==> config.mk <==
export PLATFORM = ihp-sg13g2
export DESIGN_NAME = pipe_stage_buffer
export DESIGN_NICKNAME = d
export VERILOG_FILES = /design/src/rtl/pipe_stage_buffer_pkg.sv /design/src/rtl/pipe_stage_buffer.sv
export SDC_FILE = /design/constraint.sdc
export NUM_CORES = 1
export LEC_CHECK = 0
export CORE_ASPECT_RATIO = 1.2
export CORE_MARGIN = 25
export CORE_UTILIZATION = 45
export CTS_BUF_LIST = sg13g2_buf_4 sg13g2_buf_8
export DETAILED_ROUTE_END_ITERATION = 8
export DONT_BUFFER_PORTS = 1
export SYNTH_ARGS = -nofsm -noshare
export SYNTH_HDL_FRONTEND = slang
export SYNTH_SLANG_ARGS = --single-unit
==> constraint.sdc <==
create_clock -name clk -period 1.2 [get_ports clk]
set_input_delay 0 -clock clk [delete_from_list [all_inputs] [get_ports clk]]
set_output_delay 0 -clock clk [all_outputs]
set_load 0.01 [all_outputs]
==> src/rtl/pipe_stage_buffer_pkg.sv <==
// Shared constants and sizing helpers for the generic elastic pipeline-stage buffer.
// The IF/ID stage uses NOP_INSTR as its bubble payload. All other stages use all-zeros.
package pipe_stage_buffer_pkg;

    localparam logic [31:0] NOP_INSTR = 32'h0000_0013;  // addi x0,x0,0

    // A pointer needs at least one bit, even when DEPTH=1.
    function automatic int ptrWidth(input int depth);
        return (depth > 1) ? $clog2(depth) : 1;
    endfunction

    function automatic int cntWidth(input int depth);
        return $clog2(depth + 1);
    endfunction

endpackage

==> src/rtl/pipe_stage_buffer.sv <==
// Elastic pipeline-stage register: a DEPTH-entry circular FIFO with a valid/ready handshake,
// stall, synchronous flush and bubble injection. The output is registered; there is no pass-through.
module pipe_stage_buffer
    import pipe_stage_buffer_pkg::*;
#(
    parameter int               WIDTH        = 32,
    parameter int               DEPTH        = 2,
    parameter logic [WIDTH-1:0] BUBBLE_VALUE = '0
) (
    input  logic                         clk,
    input  logic                         rst,
    input  logic                         flush,
    input  logic                         stall,
    input  logic                         in_valid,
    output logic                         in_ready,
    input  logic [WIDTH-1:0]             in_data,
    output logic                         out_valid,
    input  logic                         out_ready,
    output logic [WIDTH-1:0]             out_data,
    output logic [$clog2(DEPTH+1)-1:0]   count
);

    localparam int PTR_W = ptrWidth(DEPTH);
    localparam int CNT_W = cntWidth(DEPTH);

    typedef logic [PTR_W-1:0] ptr_t;

    localparam ptr_t LAST_PTR = ptr_t'(DEPTH - 1);

    logic [WIDTH-1:0] mem [DEPTH];
    ptr_t             wrPtr;
    ptr_t             rdPtr;
    logic             push;
    logic             pop;

    // Wrap explicitly, because DEPTH need not be a power of two.
    function automatic ptr_t nextPtr(input ptr_t p);
        return (p == LAST_PTR) ? '0 : p + ptr_t'(1);
    endfunction

    // in_ready looks only at occupancy and the downstream side, never at in_valid.
    // A full stage still accepts an entry when its head leaves in the same cycle.
    always_comb begin
        in_ready  = (count < CNT_W'(DEPTH)) | (out_ready & ~stall);
        out_valid = (count != '0);
        out_data  = out_valid ? mem[rdPtr] : BUBBLE_VALUE;
        push      = in_valid & in_ready & ~flush;
        pop       = out_valid & out_ready & ~stall & ~flush;
    end

    // NOTE: sequential state uses non-blocking assignments so that every register
    // samples the pre-edge values, whatever order the statements appear in.
    always_ff @(posedge clk or posedge rst) begin
        if (rst) begin
            wrPtr <= '0;
            rdPtr <= '0;
            count <= '0;
        end else if (flush) begin
            wrPtr <= '0;
            rdPtr <= '0;
            count <= '0;
        end else begin
            if (push) wrPtr <= nextPtr(wrPtr);
            if (pop)  rdPtr <= nextPtr(rdPtr);
            case ({push, pop})
                2'b10:   count <= count + CNT_W'(1);
                2'b01:   count <= count - CNT_W'(1);
                default: count <= count;
            endcase
        end
    end

    // NOTE: the storage array has no reset. A slot is only ever read after it has been
    // written, because count gates out_data, so resetting it would only add fan-out.
    always_ff @(posedge clk) begin
        if (push) mem[wrPtr] <= in_data;
    end

    // Simulation checks: occupancy bound, and upstream holding its payload while back-pressured.
    assert property (@(posedge clk) disable iff (rst) count <= CNT_W'(DEPTH));
    assert property (@(posedge clk) disable iff (rst)
        (in_valid && !in_ready) |=> (!in_valid || $stable(in_data)));

endmodule

Word-level counts from Yosys, hierarchy flattened
Memories as Yosys holds them, arrays and structs flattened.
Cells that the tools add are included.
- $add $sub $neg: 4
- multipliers: 0
- divide/modulo/power cells: 0
- order comparisons: 1
- equality and inequality tests: 2
- shifts and indexed selects: 0
- mux-type cells: 11
- bitwise gates (word level): 9
- reduce and logical (&&, ||, !) cells: 4
- operators by type and width (operator ; number):
    two-way mux 32 bit ; 1
    two-way mux 1 bit ; 8
    bitwise AND 1 bit ; 6
    nonzero test 2 bit ; 3
    one-hot mux 2 bit (2 select lines) ; 1
    nonzero test 3 bit ; 1
    adder 1 bit, second input constant ; 2
    adder 2 x 1 -> 2 bit, second input constant ; 1
    == test 2 x 1 -> 1 bit, second input constant ; 1
    == test 2 bit, second input constant ; 1
    < comparator 2 bit, second input constant ; 1
    two-way mux 2 bit ; 1
    inverter 1 bit ; 2
    subtractor 2 x 1 -> 2 bit, second input constant ; 1
    OR 1 bit ; 1
- register bits after elaboration: 4
- latch bits: 0
- RAM bits: 64
- memory bits (read-only): 0
- bits of input ports: 38
- output and inout bits: 36
- logic and storage cells: 35
- memories: 1
- memory list (name ; depth ; width ; read ports ; clocked after Yosys merged registers in ; write ports ; line ; text):
    mem ; 2 ; 32 ; 1 ; 0 ; 1 ; pipe_stage_buffer.sv:30 ; logic [WIDTH-1:0] mem [DEPTH];

Depth between registers and ports, before layout
Gate-level depths: netlist of run 1.
- word-level depth: 8
- mapped depth: 6

Worst setup path after synthesis of run 1
No wires, ideal clock.
- path type: reg-to-reg
- start point: reg count[1]
- end point: mem mem[1][10]
- arrival time: 795 ps
- required time: 1078 ps
- path slack: 283 ps
- cell stages (with the launch flop): 6
- path buffers: 2
- clock period less this slack: 917 ps
- cell sequence: dfrbpq_1 > nand2_2 > and4_1 > buf_8 > buf_16 > mux2_1
- cells in the longest elaborated chain, start to end: 6
- ends and longest elaborated chain (what ; line ; text):
    start, declared ; pipe_stage_buffer.sv:20 ; output logic [$clog2(DEPTH+1)-1:0] count
    start signal, assigned ; pipe_stage_buffer.sv:66 ; 2'b10: count <= count + CNT_W'(1);
    start signal, assigned ; pipe_stage_buffer.sv:67 ; 2'b01: count <= count - CNT_W'(1);
    start signal, assigned ; pipe_stage_buffer.sv:68 ; default: count <= count;
    < comparator 2 bit ; pipe_stage_buffer.sv:44 ; in_ready = (count < CNT_W'(DEPTH)) | (out_ready & ~stall);
    OR 1 bit ; pipe_stage_buffer.sv:44 ;
    via in_ready ; pipe_stage_buffer.sv:15 ; output logic in_ready,
    bitwise AND 1 bit (2 in a row) ; pipe_stage_buffer.sv:47 ; push = in_valid & in_ready & ~flush;
    two-way mux 1 bit ; pipe_stage_buffer.sv:76 ; if (push) mem[wrPtr] <= in_data;
    two-way mux 1 bit (not written as such) ; pipe_stage_buffer.sv:76 ;
    end, declared ; pipe_stage_buffer.sv:30 ;
The timed path passes the listed nets, and every way through them passes these cells.

Worst setup path in the final report of run 1
- start point: reg count[1]
- end point: out out_data[13]
- cells in the longest elaborated chain, start to end: 2
- ends and longest elaborated chain (what ; line ; text):
    nonzero test 2 bit ; pipe_stage_buffer.sv:45 ; out_valid = (count != '0);
    two-way mux 32 bit ; pipe_stage_buffer.sv:46 ; out_data = out_valid ? mem[rdPtr] : BUBBLE_VALUE;
    end, declared ; pipe_stage_buffer.sv:19 ; output logic [WIDTH-1:0] out_data,
No other way between the ends.

==> reports/results.ini, run 1 <==
[floorplanning]
row_count=32
initial_core_util_pct=46.8
die_w_microns=154
io_pins=74
core_sq_mm=0.0125
dieArea_sq_mm=0.0270
die_h_microns=175
taps=0

[timing]
slew_headroom_pct=92.5
timing.fmax_ghz=0.901
slew_viol_final=0
finalSetupViolCount=0
worst_slack_ns=0.0896
tns_ns=0
drv_fanout=1
period_share_pct=92.5
worst_pin_slew_ns=0.187
hold_viol=0
fin_skew_ns=0.00449
grt_setup_unrepaired=true
finalCriticalPeriod_ns=1.11

[pwr]
powerDensity_mw_per_mm2=866
pwr-share-comb_pct=13.4
clock_power_share_pct=25.4
p_leak_nw=365
switchingPower_mw=1.20
intPower_mw=5.37
switching_share_pct=18.3
vdd_ir_drop_max_v=0.00697
seqPwrFrac_pct=61.2

[flow_run]
maxCapViolCount=0

[detailed_routing]
antenna_left=0
dr.pass1.iters=4
drt_wl_total_microns=10700
drcViolationCount=0
via_per_inst=5.14
wl_per_cell_microns=25.3
drt_first_iter_violations=92
num_vias=2165

[clock_network]
postCtsSetupRepairBufs=0
root_buffer=buf_4
cts_tree=done
cts-htree-levels=4
path_clk_slew_ns=0.03
numCtsBuffers=17
cts.path.max_buffers=2
cts.sinks=68
clkLatencyLatePin_ns=0.33

[finish]
nets=449
final_common_cell=dfrbpq_1
regArea_sq_mm=0.00333
diodes=0
final_cell_mix=68 x dfrbpq_1, 64 x tiehi, 63 x mux2_1
layout-drive-gt1-share_pct=15.0
multiInputGateArea_sq_mm=0.00233
fill_cells=631
synthToLayoutAreaGrowth_pct=29.3

[grt]
grt_usage_pct=5.57
grt_pass1_vias=2418
grt_max_degree=17
grt_pass1_wl_microns=16400
antenna_found_initial=0
overflow=0

[hold_path]
hold_class=in -> reg

[setup_path]
worst-setup-path-type=reg -> out
worstSetupStartpointType=flop
worstPathRequired_ns=1.20
end_kind=output pin
crit_arrival_ns=1.11
crit_fanout=8

[synthesis]
syn_inst=274
synth_area_sq_mm=0.00587
syn_avg_cell_area_sq_um=21.4
ys_warn_count=1
yosysSeqAreaShare_pct=56.7
ys_ff_latch=68
yosysUniqueCellTypes=21

[placement]
gp_congestion=0.514
port_buffers=0
hpwl_microns=7990
post-place-ws_ns=0.137

[status]
failed_checks=fanout limit
status=finished with violations

## power by group through the flow
stage | Clock [mW] | Sequential, mW | Combinational (mW)
after detailed placement | 0 | 4.05 | 0.719
after global placement | 0 | 4.05 | 0.700
final | 1.67 | 4.02 | 0.882
after CTS | 1.71 | 4.03 | 0.847
after floorplan | 0 | 3.98 | 0.618
after global routing | 1.81 | 4.07 | 0.979
## per-layer routing
layer   GRT usage (%)  share of wire [%]  wire length, microns
Metal5              0                  0                     0
Metal4              0               0.21                    22
Metal3           9.22                 45                  4850
Metal2           13.5                 54                  5780
## cells by family (layout without fill, tap and decap cells)
family,after synthesis,in the layout,synth area share (%)
and+or+nand+nor,79,79,11.2
DFF,68,68,56.7
muxes,65,65,20.1
AOI/OAI and AO/OA,38,38,5.87
buffers and inverters,22,106,5.62
other,1,64,0.124
xor gates and xnor gates,1,1,0.247
## final cells by class
class / count / share of cell area [%]
Clock inverter: 12 / 0.861
Clock buffer: 17 / 5.16
Inverter: 3 / 0.215
Multi-Input combinational cell: 183 / 30.7
Tie cell: 64 / 6.12
Timing Repair Buffer: 74 / 13.1
Sequential cell: 68 / 43.9
## synth_stat cells
| master | instances | share of area (%) |
|---|---|---|
| a21oi_1 | 36 | 5.6 |
| and2_1 | 1 | 0.15 |
| and4_1 | 1 | 0.25 |
| buf_1 | 10 | 1.2 |
| buf_16 | 3 | 2.3 |
| buf_4 | 4 | 0.99 |
| buf_8 | 2 | 0.80 |
| dfrbpq_1 | 68 | 57 |
| inv_1 | 3 | 0.28 |
| mux2_1 | 63 | 19 |
| mux2_2 | 2 | 0.68 |
| nand2_1 | 34 | 4.2 |
| nand2_2 | 1 | 0.19 |
| nand2b_1 | 35 | 5.4 |
| nand2b_2 | 1 | 0.25 |
| nand3_1 | 1 | 0.15 |
| nor2_1 | 4 | 0.49 |
| nor3_1 | 1 | 0.15 |
| o21ai_1 | 2 | 0.31 |
| tiehi | 1 | 0.12 |
| xnor2_1 | 1 | 0.25 |
## worst max-delay path, stage by stage, from the launching register on
cell and delay [ns]:
dfrbpq_1 0.18, buf_2 0.12, nor2_1 0.11, buf_4 0.15, buf_4 0.14, a21oi_1 0.08
## worst paths after layout
kind,cells past startpoint,slack [ns],end,start
setup / recovery,5,0.09,out_data[13],count[1]
hold / removal,3,0.02,mem[0][26],in_valid
setup reg to reg,5,0.13,count[0],count[1]
hold reg to reg,1,0.32,mem[1][18],mem[1][18]
max in group asynchronous,2,0.91,rdPtr,rst
min in group asynchronous,2,0.27,count[1],rst
## flip-flops by register name, summed over array words and instances (netlist names)
name   cells
count      2
mem       64
rdPtr      1
wrPtr      1
## stage by stage
step / instances / power, mW / hold WS [ns] / instance area (sq um) / util (%)
final: 421 / 6.57 / 0.0160 / 7590 / 60.5
after detailed placement: 353 / 4.77 / 0.0593 / 6310 / 50.3
after global placement: 352 / 4.75 / 0.0565 / 6310 / 50.3
after global routing: 421 / 6.86 / 0.0123 / 7590 / 60.5
after floorplan: 337 / 4.60 / 0.0527 / 6330 / -
after CTS: 421 / 6.58 / 0.0166 / 7480 / 59.6
## what timing repair did
action / 4_1_cts / 5_1_grt
endpoints found under the hold margin: 72 / 0
hold buffers: 39 / 0
endpoints found under the setup margin: 30 / 24
gates resized for setup: 19 / 22
pin swaps: 0 / 0
Power figures use the tool's default switching activity.
==> run 2: changes to the inputs <==
clock period = 1.3 ns   (was 1.2 ns; I/O delays follow)
==> run 2 against run 1 <==
Against the previous run: the run still ends with fanout limit unresolved; final area decreased by 2.1%; core utilization decreased by 1.3 points; highest routed layer unchanged; critical path type is now reg -> reg; first-iteration DRC count increased by 2.2%; largest cell class unchanged; sequential power decreased by 7.7%; combinational power decreased by 11%; global-route usage about the same.
==> reports/results.ini, run 2 (synthesis gave the netlist of run 1 again) <==
[grt]
overflow=0
grt_pass1_wl_microns=16400
grt_max_degree=17
grt_usage_pct=5.56
antenna_found_initial=0
grt_pass1_vias=2372

[pwr]
seqPwrFrac_pct=61.5
clock_power_share_pct=25.5
pwr-share-comb_pct=13.0
intPower_mw=4.94
p_leak_nw=377
total_power_mw=6.03
powerDensity_mw_per_mm2=812
switching_share_pct=18.0
vdd_ir_drop_max_v=0.0131
switchingPower_mw=1.08

[finish]
design_area_sq_mm=0.00743
layout-drive-gt1-share_pct=10.1
synthToLayoutAreaGrowth_pct=26.5
multiInputGateArea_sq_mm=0.00225
nets=444
fin_util_pct=59.2
diodes=0
fill_cells=616
registers.top_by_ff_count=mem
final_common_cell=dfrbpq_1
reg_top3=mem (64), count (2)
largest_reg_flops=64
regArea_sq_mm=0.00333
final_cell_mix=68 x dfrbpq_1, 64 x tiehi, 63 x mux2_1
final_cells=416

[clock_network]
path_clk_slew_ns=0.03
cts_tree=done
clkLatencyLatePin_ns=0.33
cts.path.max_buffers=2
cts-htree-levels=4
numCtsBuffers=17
cts.sinks=68
postCtsSetupRepairBufs=0
root_buffer=buf_4

[status]
failed_checks=fanout limit
status=finished with violations

[floorplanning]
die_h_microns=175
io_pins=74
row_count=32
die_w_microns=154
core_sq_mm=0.0125
initial_core_util_pct=46.8
taps=0
dieArea_sq_mm=0.0270

[setup_path]
cp_top_family=buffers and inverters
worstPathRequired_ns=1.51
crit_arrival_ns=1.45
path_buf_inv=2
critPathSlowestCell=dlygate4sd3_1
end_kind=flop
path_cells=nand2_2 > and4_1 > buf_4 > mux2_1 > dlygate4sd3_1
worstSetupStartpointType=flop
crit_fanout=6
worst-setup-path-type=reg -> reg
slowest_delay_ns=0.38

[placement]
gp_congestion=0.511
post-place-ws_ns=0.180
hpwl_microns=8020
dp.cells=348
port_buffers=0
post_dp_cell_area_sq_mm=0.00627

[timing]
drv_fanout=1
finalCriticalPeriod_ns=1.24
grt_setup_unrepaired=false
tns_ns=0
worst_slack_ns=0.0623
finalSetupViolCount=0
period_share_pct=95.2
hold_viol=0
timing.fmax_ghz=0.808
slew_viol_final=0
slew_headroom_pct=90.3
fin_skew_ns=0.00285
worst_hold_slack_ns=0.0175
worst_pin_slew_ns=0.243

[detailed_routing]
antenna_left=0
drcViolationCount=0
num_vias=2091
via_per_inst=5.03
wl_per_cell_microns=25.6
drt_first_iter_violations=94
dr.pass1.iters=4
drt_wl_total_microns=10700

[hold_path]
hold_class=in -> reg

[flow_run]
maxCapViolCount=0

-- run 2: cell types whose count changed in the layout (fill, tap and decap cells not counted), sizes merged --
| cell | delta |
|---|---|
| buf | -5 |
-- run 2: final timing paths --
check                      startpoint    endpoint  slack, ns  depth (start not counted)
max                          count[1]   mem[1][3]       0.06                          5
min                          in_valid  mem[1][11]       0.02                          3
max reg2reg                  count[1]   mem[1][3]       0.06                          5
min reg2reg                mem[0][22]  mem[0][22]       0.32                          1
max in group asynchronous         rst       wrPtr       0.99                          2
min in group asynchronous         rst       rdPtr       0.29                          2
-- run 2: layer usage --
layer / wire, microns / track usage, % / vias to the layer above
Metal3: 4540 / 8.67 / 10
Metal2: 6070 / 14.2 / 887
Metal4: 45 / 0 / 0
Metal5: 0 / 0 / -
Metal1: - / - / 1194
-- run 2: tightest hold or removal path, stage by stage --
cell	delay, ns
and4_1	0.09
buf_4	0.10
mux2_1	0.09
-- run 2: what timing repair did --
action	CTS	global route
endpoints found under the hold margin	72	0
setup endpoints to repair	16	25
resized for setup	7	9
gates cloned	0	0
hold buffers	39	0
-- run 2: layout make-up --
cell class	count	area share (%)
timing repair buffer	69	12.2
tie	64	6.25
sequential	68	44.8
clock inverter	12	0.879
inverter	3	0.220
clock buffer	17	5.28
multi-input combinational	183	30.3
-- run 2: power groups by stage --
stage | sequential (mW) | combinational (mW) | clock (mW)
3_3_place_gp | 3.73 | 0.647 | 0
4_1_cts | 3.72 | 0.775 | 1.58
5_1_grt | 3.76 | 0.867 | 1.68
3_5_place_dp | 3.74 | 0.662 | 0
6_report | 3.71 | 0.782 | 1.54
2_1_floorplan | 3.68 | 0.570 | 0
==> run 3: changes to the inputs <==
==> constraint.sdc (replaced) <==
create_clock -name clk -period 1.3 [get_ports clk]
set_input_delay 0.195 -clock clk [delete_from_list [all_inputs] [get_ports clk]]
set_output_delay 0.195 -clock clk [all_outputs]
set_load 0.01 [all_outputs]
==> run 3 against run 2 <==
Against the previous run: the flow still finishes with violations (fanout limit); global-route usage hardly changed; setup slack better by 0.017 ns; flip-flop and latch count stayed put; final cell count is 0.48% lower; count of clock-buffer cells in the layout stayed put; first-iteration DRC count is 1.1% lower; combinational power is 2% lower; highest routed layer unchanged.
==> reports/results.ini, run 3 (synthesis gave the netlist of run 1 again) <==
[status]
status=finished with violations
failed_checks=fanout limit

[setup_path]
r2r-start=count[1]
critPathSlowestCell=dfrbpq_1
worstPathRequired_ns=1.11
path_cells=buf_2 > buf_2 > nand2b_1 > a21oi_1
crit_arrival_ns=1.03
worstSetupStartpointType=flop
slowest_delay_ns=0.19
worst-setup-path-type=reg -> out
startpoint=rdPtr
crit_fanout=8
end_kind=output pin
worst_path_most_repeated_cell=buf_2

[detailed_routing]
highest_layer=Metal4
wl_metal4_microns=15
drt_first_iter_violations=93
num_vias=2106
metal2_length_microns=5840
drt_wl_total_microns=10400
via_per_inst=5.09
antenna_left=0
drcViolationCount=0
wl_metal3_microns=4580
wl_per_cell_microns=25.2
dr.pass1.iters=4

[clock_network]
clkLatencyLatePin_ns=0.33
cts.sinks=68
numCtsBuffers=17
cts-htree-levels=4
path_clk_slew_ns=0.03
root_buffer=buf_4
cts.path.max_buffers=2
cts_tree=done
postCtsSetupRepairBufs=0

[placement]
port_buffers=0
post_dp_cell_area_sq_mm=0.00631
dp.cells=351
hpwl_microns=7900
gp_congestion=0.508

[finish]
final_cell_mix=67 x dfrbpq_1, 64 x tiehi, 63 x mux2_1
largest_reg_flops=64
synthToLayoutAreaGrowth_pct=26.2
final_cells=414
design_area_sq_mm=0.00741
reg_top3=mem (64), count (2)
registers.top_by_ff_count=mem
nets=442
fill_cells=631
layout-drive-gt1-share_pct=11.4
final_common_cell=dfrbpq_1
diodes=0

[floorplanning]
dieArea_sq_mm=0.0270
io_pins=74
row_count=32
die_w_microns=154
taps=0
core_sq_mm=0.0125
initial_core_util_pct=46.8
die_h_microns=175

[grt]
grt_usage_pct=5.56
antenna_found_initial=0
grt_pass1_wl_microns=16100
overflow=0
grt_pass1_vias=2327
grt_max_degree=17

[timing]
worst_hold_slack_ns=0.0289
grt_setup_unrepaired=false
fin_skew_ns=0.00250
hold_viol=0
finalSetupViolCount=0
slew_headroom_pct=91.8
period_share_pct=93.9
tns_ns=0
slew_viol_final=0
worst_pin_slew_ns=0.207
drv_fanout=1
timing.fmax_ghz=0.819
finalCriticalPeriod_ns=1.22

[pwr]
powerDensity_mw_per_mm2=814
intPower_mw=4.94
switchingPower_mw=1.09
seqPwrFrac_pct=61.6
switching_share_pct=18.1
clock_power_share_pct=25.6
vdd_ir_drop_max_v=0.00728
p_leak_nw=378
pwr-share-comb_pct=12.7

[hold_path]
min-delay-start=in_valid
hold_class=in -> reg

[flow_run]
maxCapViolCount=0

-- run 3: what timing repair did --
item | CTS | global route
hold buffers | 34 | 0
setup endpoints to repair | 19 | 24
hold endpoints to repair | 68 | 0
resized for setup | 10 | 10
-- run 3: critical path, delay by kind of cell (launching register included) --
| kind | cells | cell delay [ns] |
|---|---|---|
| buf+inv | 2 | 0.26 |
| flops | 1 | 0.19 |
| compound gates | 1 | 0.15 |
| simple gates | 1 | 0.09 |
-- run 3: worst paths after layout --
check | to | slack, ns | cells past startpoint
max | out_data[24] | 0.08 | 4
min | count[0] | 0.03 | 2
max reg2reg | mem[0][0] | 0.18 | 5
min reg2reg | mem[1][26] | 0.32 | 1
max in group asynchronous | wrPtr | 1.19 | 1
min in group asynchronous | rdPtr | 0.08 | 1
-- run 3: metal layers --
metal   global-route usage [%]  up-vias
Metal1                       -     1191
Metal2                    14.3      913
Metal3                    8.58        2
Metal5                       0        -
Metal4                       0        0
-- run 3: final cells by class --
class	count	area [sq um]	share of cell area, %
clock inverters	12	65.3	0.881
clock buffers	17	392	5.29
tie cells	64	464	6.27
flip-flops and latches	68	3330	45.0
repair buffers	67	880	11.9
inverters	3	16.3	0.220
multi-input cells	183	2260	30.5
-- run 3: per-stage QoR --
step / setup WS, ns / power [mW] / utilization, %
final: 0.0790 / 6.03 / 59.1
after global routing: 0.0000181 / 6.31 / 59.1
after CTS: 0.00465 / 6.07 / 58.7
after detailed placement: 0.0340 / 4.41 / 50.3
after global placement: 0.0566 / 4.38 / 50.3
after floorplan: 0.286 / 4.25 / -
-- run 3: power groups by stage --
stage	Sequential [mW]	Combinational [mW]	Clock [mW]
detailed placement	3.74	0.667	0
global placement	3.73	0.649	0
CTS	3.72	0.763	1.59
finish	3.72	0.769	1.55
floorplan	3.68	0.570	0
global route	3.77	0.853	1.69
